[config.mk]
export PLATFORM = ihp-sg13g2
export DESIGN_NAME = qam_sample_deserializer
export DESIGN_NICKNAME = d
export VERILOG_FILES = /design/src/rtl/qam_pkg.sv /design/src/rtl/qam_sample_fifo.sv /design/src/rtl/qam_sample_deserializer.sv
export SDC_FILE = /design/constraint.sdc
export NUM_CORES = 1
export LEC_CHECK = 0
export BUFFER_PORTS_ARGS = -buffer_cell sg13g2_buf_2
export CORE_MARGIN = 18
export CORE_UTILIZATION = 50
export CTS_BUF_LIST = sg13g2_buf_4 sg13g2_buf_8 sg13g2_buf_16
export DETAILED_ROUTE_END_ITERATION = 8
export PLACE_DENSITY = 0.81
export RECOVER_POWER = 100
export SLEW_MARGIN = 10
export SYNTH_ARGS = -nofsm -noshare
export SYNTH_HDL_FRONTEND = slang
export SYNTH_SLANG_ARGS = --single-unit
[constraint.sdc]
create_clock -name clk -period 1.6 [get_ports clk]
set_input_delay 0.08 -clock clk [delete_from_list [all_inputs] [get_ports clk]]
set_output_delay 0.08 -clock clk [all_outputs]
set_load 0.02 [all_outputs]
[src/rtl/qam_pkg.sv]
// Shared types for the QAM receive-side sample deserializer.
// Holds the default sample width, framer state enum and sample type.
package qam_pkg;

    localparam int SAMPLE_W_DEFAULT = 8;

    typedef enum logic [0:0] {
        HUNT  = 1'b0,
        SHIFT = 1'b1
    } framer_state_e;

    typedef logic signed [SAMPLE_W_DEFAULT-1:0] sample_t;

endpackage

[src/rtl/qam_sample_fifo.sv]
// Synchronous show-ahead FIFO for reassembled samples.
// Ports: push/push_data in, push_ok (write taken), pop in,
// pop_data (head, 0 when empty), full, empty.
module qam_sample_fifo #(
    parameter int WIDTH = 8,
    parameter int DEPTH = 4
) (
    input  logic             clk,
    input  logic             rst_n,
    input  logic             push,
    input  logic [WIDTH-1:0] push_data,
    output logic             push_ok,
    input  logic             pop,
    output logic [WIDTH-1:0] pop_data,
    output logic             full,
    output logic             empty
);

    localparam int AW = $clog2(DEPTH);

    logic [AW:0]      wr_ptr_q, wr_ptr_d;
    logic [AW:0]      rd_ptr_q, rd_ptr_d;
    logic [WIDTH-1:0] mem_q [DEPTH];
    logic [WIDTH-1:0] mem_d [DEPTH];
    logic             pop_ok;

    // Extra pointer bit tells full from empty when addresses match.
    assign empty = (wr_ptr_q == rd_ptr_q);
    assign full  = (wr_ptr_q[AW] != rd_ptr_q[AW]) &&
                   (wr_ptr_q[AW-1:0] == rd_ptr_q[AW-1:0]);

    assign pop_ok = pop & ~empty;
    // A pop on the same edge frees the slot a full push needs.
    assign push_ok = push & (~full | pop_ok);

    assign pop_data = empty ? '0 : mem_q[rd_ptr_q[AW-1:0]];

    always_comb begin
        mem_d    = mem_q;
        wr_ptr_d = wr_ptr_q;
        rd_ptr_d = rd_ptr_q;
        if (push_ok) begin
            mem_d[wr_ptr_q[AW-1:0]] = push_data;
            wr_ptr_d = wr_ptr_q + 1'b1;
        end
        if (pop_ok) begin
            rd_ptr_d = rd_ptr_q + 1'b1;
        end
    end

    always_ff @(posedge clk or negedge rst_n) begin
        if (!rst_n) begin
            wr_ptr_q <= '0;
            rd_ptr_q <= '0;
            for (int i = 0; i < DEPTH; i++) begin
                mem_q[i] <= '0;
            end
        end else begin
            wr_ptr_q <= wr_ptr_d;
            rd_ptr_q <= rd_ptr_d;
            mem_q    <= mem_d;
        end
    end

endmodule

[src/rtl/qam_sample_deserializer.sv]
// Reassembles LSB-first serial samples framed by sof_in into a FIFO.
// Ports: clk, rst (async active-low), bit_in, sof_in, sample_out,
// sample_valid, sample_ready, overflow, resync_err, sample_count.
module qam_sample_deserializer
    import qam_pkg::*;
#(
    parameter int SAMPLE_W   = SAMPLE_W_DEFAULT,
    parameter int FIFO_DEPTH = 4
) (
    input  logic                       clk,
    input  logic                       rst,
    input  logic                       bit_in,
    input  logic                       sof_in,
    output logic signed [SAMPLE_W-1:0] sample_out,
    output logic                       sample_valid,
    input  logic                       sample_ready,
    output logic                       overflow,
    output logic                       resync_err,
    output logic [15:0]                sample_count
);

    localparam int IW = $clog2(SAMPLE_W);
    localparam logic [IW-1:0] LAST_IDX = IW'(SAMPLE_W - 1);

    framer_state_e       state_q, state_d;
    logic [IW-1:0]       idx_q, idx_d;
    logic [SAMPLE_W-1:0] shreg_q, shreg_d;
    logic                overflow_q, overflow_d;
    logic                resync_q, resync_d;
    logic [15:0]         count_q, count_d;

    logic                push;
    logic                push_ok;
    logic                resync;
    logic [SAMPLE_W-1:0] push_word;
    logic [SAMPLE_W-1:0] head;
    logic                fifo_full;
    logic                fifo_empty;

    always_comb begin
        state_d   = state_q;
        idx_d     = idx_q;
        shreg_d   = shreg_q;
        push      = 1'b0;
        resync    = 1'b0;
        // Last bit goes straight into the pushed word, not the register.
        push_word = shreg_q;
        push_word[SAMPLE_W-1] = bit_in;
        unique case (state_q)
            HUNT: begin
                if (sof_in) begin
                    shreg_d    = '0;
                    shreg_d[0] = bit_in;
                    idx_d      = IW'(1);
                    state_d    = SHIFT;
                end
            end
            SHIFT: begin
                if (sof_in) begin
                    resync     = 1'b1;
                    shreg_d    = '0;
                    shreg_d[0] = bit_in;
                    idx_d      = IW'(1);
                end else if (idx_q == LAST_IDX) begin
                    push    = 1'b1;
                    shreg_d = '0;
                    idx_d   = '0;
                    state_d = HUNT;
                end else begin
                    shreg_d[idx_q] = bit_in;
                    idx_d = idx_q + 1'b1;
                end
            end
            default: begin
                state_d = HUNT;
            end
        endcase
    end

    always_comb begin
        overflow_d = overflow_q | (push & ~push_ok);
        resync_d   = resync_q | resync;
        count_d    = push_ok ? count_q + 16'd1 : count_q;
    end

    always_ff @(posedge clk or negedge rst) begin
        if (!rst) begin
            state_q    <= HUNT;
            idx_q      <= '0;
            shreg_q    <= '0;
            overflow_q <= 1'b0;
            resync_q   <= 1'b0;
            count_q    <= '0;
        end else begin
            state_q    <= state_d;
            idx_q      <= idx_d;
            shreg_q    <= shreg_d;
            overflow_q <= overflow_d;
            resync_q   <= resync_d;
            count_q    <= count_d;
        end
    end

    qam_sample_fifo #(
        .WIDTH (SAMPLE_W),
        .DEPTH (FIFO_DEPTH)
    ) u_fifo (
        .clk       (clk),
        .rst_n     (rst),
        .push      (push),
        .push_data (push_word),
        .push_ok   (push_ok),
        .pop       (sample_ready),
        .pop_data  (head),
        .full      (fifo_full),
        .empty     (fifo_empty)
    );

    assign sample_out   = head;
    assign sample_valid = ~fifo_empty;
    assign overflow     = overflow_q;
    assign resync_err   = resync_q;
    assign sample_count = count_q;

endmodule
==> flow_metrics.tcl, run 1 <==
set metrics [dict create \
    status "finished, violations left" \
    failed_checks "max-fanout violations" \
    metal3_usage_pct 9.63 \
    endpoint_kind "output port" \
    maxSlewHeadroom_pct 86.9 \
    drt_iter0_drc 129 \
    synthCells 253 \
    grt_max_degree 17 \
    finalNonFillerCells 336 \
    cts_buffers 17 \
    grt_use_total_pct 6.74 \
    wl_per_cell_um 27.3 \
    r2r_slack_ns 0.25 \
    power_density_mw_per_mm2 812 \
    skew_ns 0.00695 \
    critPathMaxFanout 7 \
    drtAntennaViolNets 0 \
    synth.avg_cell_area_um2 22.6 \
    yosysTopAreaCell "dfrbpq_1" \
    cts.sinks 67 \
    r2r_cells 5 \
    yosys.area_share.simple_pct 14.3 \
    hp-class "primary input to register" \
    drc 0 \
    worstHoldPathCells 4 \
    period_needed_ns 1.47 \
    diodes 0 \
    core-area_mm2 0.0113 \
    yosysWarnings 1 \
    crit_path_end "sample_out[5]" \
    tightest_slew_ns 0.329 \
    first_pass_iters 4 \
    synth_nets 258 \
    synthTopCellsByCount "dfrbpq_1 (67), mux2_1 (33), xnor2_1 (17)" \
    overflow 0 \
    die_h_um 143 \
    h-tree-depth 4 \
    rows 28 \
    grt_pass1_wl_um 15000 \
    synth_cell_type_count 29 \
    hpwl_um 6780 \
    synth_comb_area_leader "multiplexers" \
    finalHoldViolCount 0 \
    p_leak_nw 327 \
    min_from "sample_ready" \
    clock_path_buffers 2 \
    vias 2139 \
    crit_arrival_ns 1.39 \
    synthTopCellsByArea "dfrbpq_1 (57%), mux2_1 (10%), mux4_1 (5.3%), xnor2_1 (4.3%), xor2_1 (2.5%)" \
    ys_ff_latch 67 \
    die_w_um 143 \
    io_buffers 31 \
    synth_compound_area_share_pct 2.85 \
    synthMuxAreaShare_pct 15.8 \
    ys.flop_type "dfrbpq_1" \
    finalMaxSlewViolations 0 \
    synth_most_common_cell "dfrbpq_1" \
    maxCapViolCount 0 \
    grt_pass1_vias 2249 \
    drive_above_1_share_pct 8.33 \
    final_nets 330 \
    gr-usage-metal4_pct 0 \
    globalplace.congestion 0.463 \
    grtUsagemetal2_pct 18.4 \
    tns_ns 0 \
    dr_wl_metal3_um 3680 \
    r2r-end "u_fifo.mem_q[27]" \
    worst_setup_path_start_kind "register" \
    insertion_delay_ns 0.46 \
    reg2reg_from "state_q" \
    timing.final.crit_share_pct 92.0 \
    clk_pin_slew_ns 0.03 \
    area_delta_synth_final_pct 21.1 \
    wl_metal2_um 5270 \
    required_ns 1.52 \
    setup_viol 0 \
    io_pins 32 \
    tritoncts "done" \
    grt_setup_unrepaired "false" \
    cts_root_buf "buf_4" \
    dr_wl_metal4_um 208 \
    synth_xor_xnor_area_share_pct 6.85 \
    drt_wl_total_um 9160 \
    vias_per_cell 6.37 \
    design.die.area_mm2 0.0204 \
    yosysSeqAreaShare_pct 57.4 \
    antenna_found_initial 0 \
    critical_path_class "register to output port" \
    synth_area_mm2 0.00572 \
    top_usage_layer "Metal2" \
    crit_start "u_fifo.rd_ptr_q[0]" \
    netlist.area_leader.share_pct 57.4 \
    num_tap_cells 0 \
    dp.cells 301 \
    irDropWorstVdd_mv 8.33 \
    start_util_pct 50.7 \
    drv_fanout 1 \
    max_freq_ghz 0.680 \
]
## through the flow
stage | setup slack, ns | hold WS, ns | utilization, % | total power [W] | instance area (µm²)
4_1_cts | 0.0300 | 0.189 | 62.0 | 0.00567 | 6990
6_report | 0.129 | 0.209 | 61.4 | 0.00563 | 6930
2_1_floorplan | 0.401 | 0.177 | - | 0.00330 | 5720
3_5_place_dp | 0.237 | 0.281 | 54.1 | 0.00350 | 6100
5_1_grt | 0.0152 | 0.190 | 61.4 | 0.00583 | 6930
3_3_place_gp | 0.268 | 0.272 | 54.1 | 0.00347 | 6100
## kinds of logic after synthesis
| logic type | after synthesis |
|---|---|
| DFF | 67 |
| and+or+nand+nor | 81 |
| buffers and inverters | 21 |
| xor gates and xnor gates | 27 |
| muxes | 41 |
| AOI/OAI and AO/OA | 16 |
## sequential cells by signal, indices dropped and copies added (netlist names)
signal	cells
state_q	1
u_fifo.mem_q	32
shreg_q	7
u_fifo.rd_ptr_q	3
idx_q	3
u_fifo.wr_ptr_q	3
overflow	1
sample_count	16
resync_err	1
## worst max-delay path, cell delays in order (launching register included)
cell,delay (ns)
dfrbpq_1,0.21
buf_4,0.15
buf_4,0.15
mux4_1,0.24
and2_1,0.08
buf_1,0.11
## routing by layer
metal   up-vias  part of all wire (%)
Metal5        -                     0
Metal1     1127                     -
Metal2      960                    58
Metal3       52                    40
Metal4        0                   2.3
## worst min-delay path by stage
stage                         end  slack, ns
3_5_place_dp           resync_err       0.28
5_1_grt        u_fifo.rd_ptr_q[0]       0.19
4_1_cts        u_fifo.rd_ptr_q[0]       0.19
2_1_floorplan            idx_q[0]       0.18
6_report       u_fifo.rd_ptr_q[0]       0.21
3_3_place_gp     sample_count[15]       0.27
## cells in the final DEF, fill, tap and decap left out, drive strengths merged
master,netlist,layout
buf,13,79
dfrbpq,67,67
mux2,33,33
inv,8,21
xnor2,17,17
nand3,15,15
nor4,13,13
xor2,10,10
mux4,8,8
and2,8,8
nand4,8,8
o21ai,8,8
nor3,7,7
nand2b,6,6
nand2,6,6
nand3b,5,5
nor2,5,5
a21o,4,4
nor2b,4,4
dlygate4sd3,0,4
a21oi,2,2
a22oi,2,2
and4,1,1
and3,1,1
or2,1,1
or3,1,1
## where the power goes
part	total, W	switching [W]	internal, W
combinational	0.000846	0.000383	0.000463
sequential	0.00263	0.000118	0.00252
clock	0.00215	0.000596	0.00155
total	0.00563	0.00110	0.00453
## what timing repair did
item                                    in CTS  in global routing
setup buffers                                1                  0
pin swaps                                    1                  0
hold buffers                                 4                  0
endpoints found under the hold margin       18                  0
gates resized for setup                      2                  3
endpoints found under the setup margin       5                  5
## cell type report
cell class	count	area [µm²]
fill	526	4350
sequential	67	3280
multi-input combinational	165	2240
clock buffer	17	740
timing repair buffer	66	546
clock inverter	13	70.8
inverter	8	43.5
(Power assumes the default switching activity.)
==> inputs of run 2 (changes only) <==
- clock period: 1.6 -> 1.75 ns (I/O delays scaled with it)
==> run 2 against run 1 <==
The run still ends with max-fanout violations unresolved. Clock power decreased by 8%. Register-to-register slack improved by 0.08 ns. Clock-buffer cell count unchanged. Cell count increased by 0.60%. First-iteration DRC count increased by 16%. Combinational power decreased by 13%. Global-route usage decreased by 0.16 points. Cell area increased by 0.21%. Critical path type unchanged.
==> flow_metrics.tcl, run 2 (synthesis gave the netlist of run 1 again) <==
set metrics [dict create \
    final_common_cell "dfrbpq_1" \
    antenna_found_initial 0 \
    clock_path_buffers 2 \
    worst-path-buf-inv 3 \
    crit_arrival_ns 1.55 \
    p_int_w 0.00413 \
    grt_pass1_vias 2278 \
    tritoncts "done" \
    num_tap_cells 0 \
    r2r_slack_ns 0.33 \
    cp.depth 5 \
    clockPowerShare_pct 38.4 \
    largest-register "u_fifo.mem_q" \
    r2r-end "u_fifo.mem_q[28]" \
    critical_path_class "register to output port" \
    r2r_cells 5 \
    overflow 0 \
    insertion_delay_ns 0.46 \
    drc 0 \
    irDropWorstVdd_mv 6.16 \
    maxCapViolCount 0 \
    clk_pin_slew_ns 0.03 \
    crit_path_cell_trace "buf_1, buf_2, mux4_1, and2_1, buf_2" \
    drtAntennaViolNets 0 \
    core-area_mm2 0.0113 \
    fill_cells 526 \
    die_h_um 143 \
    skew_ns 0.00574 \
    vias_per_cell 6.42 \
    layout_common_cells "dfrbpq_1 (67), buf_1 (51), mux2_1 (33)" \
    failed_checks "max-fanout violations" \
    cts.sinks 67 \
    pwr-share-comb_pct 14.4 \
    required_ns 1.66 \
    tightest_slew_ns 0.342 \
    h-tree-depth 4 \
    crit_start "u_fifo.rd_ptr_q[0]" \
    grt_pass1_wl_um 14700 \
    cpMostUsedCell "buf_2" \
    worst_setup_path_start_kind "register" \
    post-route-util_pct 61.5 \
    area_delta_synth_final_pct 21.3 \
    power_density_mw_per_mm2 738 \
    setup_viol 0 \
    finalHoldViolCount 0 \
    finalNonFillerCells 338 \
    cts_root_buf "buf_4" \
    status "finished, violations left" \
    switching_share_pct 19.5 \
    crit_family "buffers and inverters" \
    grt_max_degree 17 \
    hpwl_um 6600 \
    first_pass_iters 4 \
    endpoint_kind "output port" \
    max_freq_ghz 0.612 \
    final_nets 332 \
    dp.cells 302 \
    largest_reg_flops 32 \
    period_needed_ns 1.63 \
    vias 2169 \
    rows 28 \
    io_pins 32 \
    critPathMaxFanout 7 \
    design.die.area_mm2 0.0204 \
    crit_path_end "sample_out[7]" \
    io_buffers 31 \
    wl_per_cell_um 27.2 \
    setup_ws_ns 0.116 \
    timing.final.crit_share_pct 93.4 \
    drive_above_1_share_pct 8.58 \
    grt_setup_unrepaired "false" \
    hp-class "primary input to register" \
    multi_input_area_mm2 0.00224 \
    switchingPower_w 0.000997 \
    p_leak_nw 327 \
    start_util_pct 50.7 \
    regArea_mm2 0.00328 \
    reg2reg_from "idx_q[2]" \
    drt_wl_total_um 9190 \
    die_w_um 143 \
    diodes 0 \
    drt_iter0_drc 149 \
    globalplace.congestion 0.465 \
    grt_use_total_pct 6.58 \
    seqPwrFrac_pct 47.2 \
    tns_ns 0 \
    total_power_w 0.00512 \
    crit_slowest_cell "mux4_1" \
    critPathMaxStageDelay_ns 0.26 \
    pre_cts_slack_ns 0.340 \
    drv_fanout 1 \
    finalMaxSlewViolations 0 \
    maxSlewHeadroom_pct 86.4 \
    cts_buffers 17 \
]
## run 2: cell types whose count changed in the layout (fill, tap and decap cells not counted), sizes merged
| cell | delta |
|---|---|
| buf | +1 |
| dlygate4sd3 | +1 |
## run 2: worst min-delay path by stage
stage / startpoint / endpoint / slack [ns] / cells past startpoint
floorplan: rst / idx_q[0] / 0.18 / 0
global placement: sof_in / shreg_q[3] / 0.27 / 2
detailed placement: sof_in / shreg_q[3] / 0.27 / 2
CTS: rst / u_fifo.mem_q[31] / 0.20 / 2
global route: sample_ready / u_fifo.rd_ptr_q[0] / 0.22 / 4
finish: sof_in / state_q / 0.22 / 3
## run 2: area by class of cell
class	count	share of cell area, %
timing repair buffer	68	8.08
multi-input combinational	165	32.3
clock buffer	17	10.7
sequential	67	47.3
clock inverter	13	1.02
inverter	8	0.627
## run 2: power groups by stage
stage / logic, W / registers [W] / clock network [W]
after floorplan: 0.000607 / 0.00241 / 0
after global placement: 0.000728 / 0.00244 / 0
after detailed placement: 0.000740 / 0.00244 / 0
after CTS: 0.000757 / 0.00242 / 0.00198
after global routing: 0.000800 / 0.00244 / 0.00207
final: 0.000740 / 0.00242 / 0.00197
## run 2: metal layers
layer | global-route usage (%) | vias up | wire length [µm]
Metal4 | 0 | 0 | 211
Metal3 | 9.57 | 45 | 3860
Metal5 | 0 | - | 0
Metal1 | - | 1133 | -
Metal2 | 17.7 | 991 | 5120
## run 2: worst reg2reg max path: stages, from the launching register on
cell      delay [ns]
dfrbpq_1        0.25
and3_1          0.17
nand2_1         0.20
nor4_1          0.18
buf_1           0.29
mux2_1          0.22
## run 2: stage by stage
stage | instance area [µm²] | hold slack, ns
3_5_place_dp | 6110 | 0.269
2_1_floorplan | 5720 | 0.185
5_1_grt | 6940 | 0.221
4_1_cts | 7000 | 0.201
3_3_place_gp | 6110 | 0.266
6_report | 6940 | 0.223
## run 2: timing repair
| action | 4_1_cts | 5_1_grt |
|---|---|---|
| endpoints found under the hold margin | 13 | 0 |
| gates cloned | 0 | 0 |
| setup buffers | 0 | 1 |
| gates resized for setup | 1 | 0 |
| hold buffers | 5 | 0 |
| setup endpoints to repair | 1 | 2 |
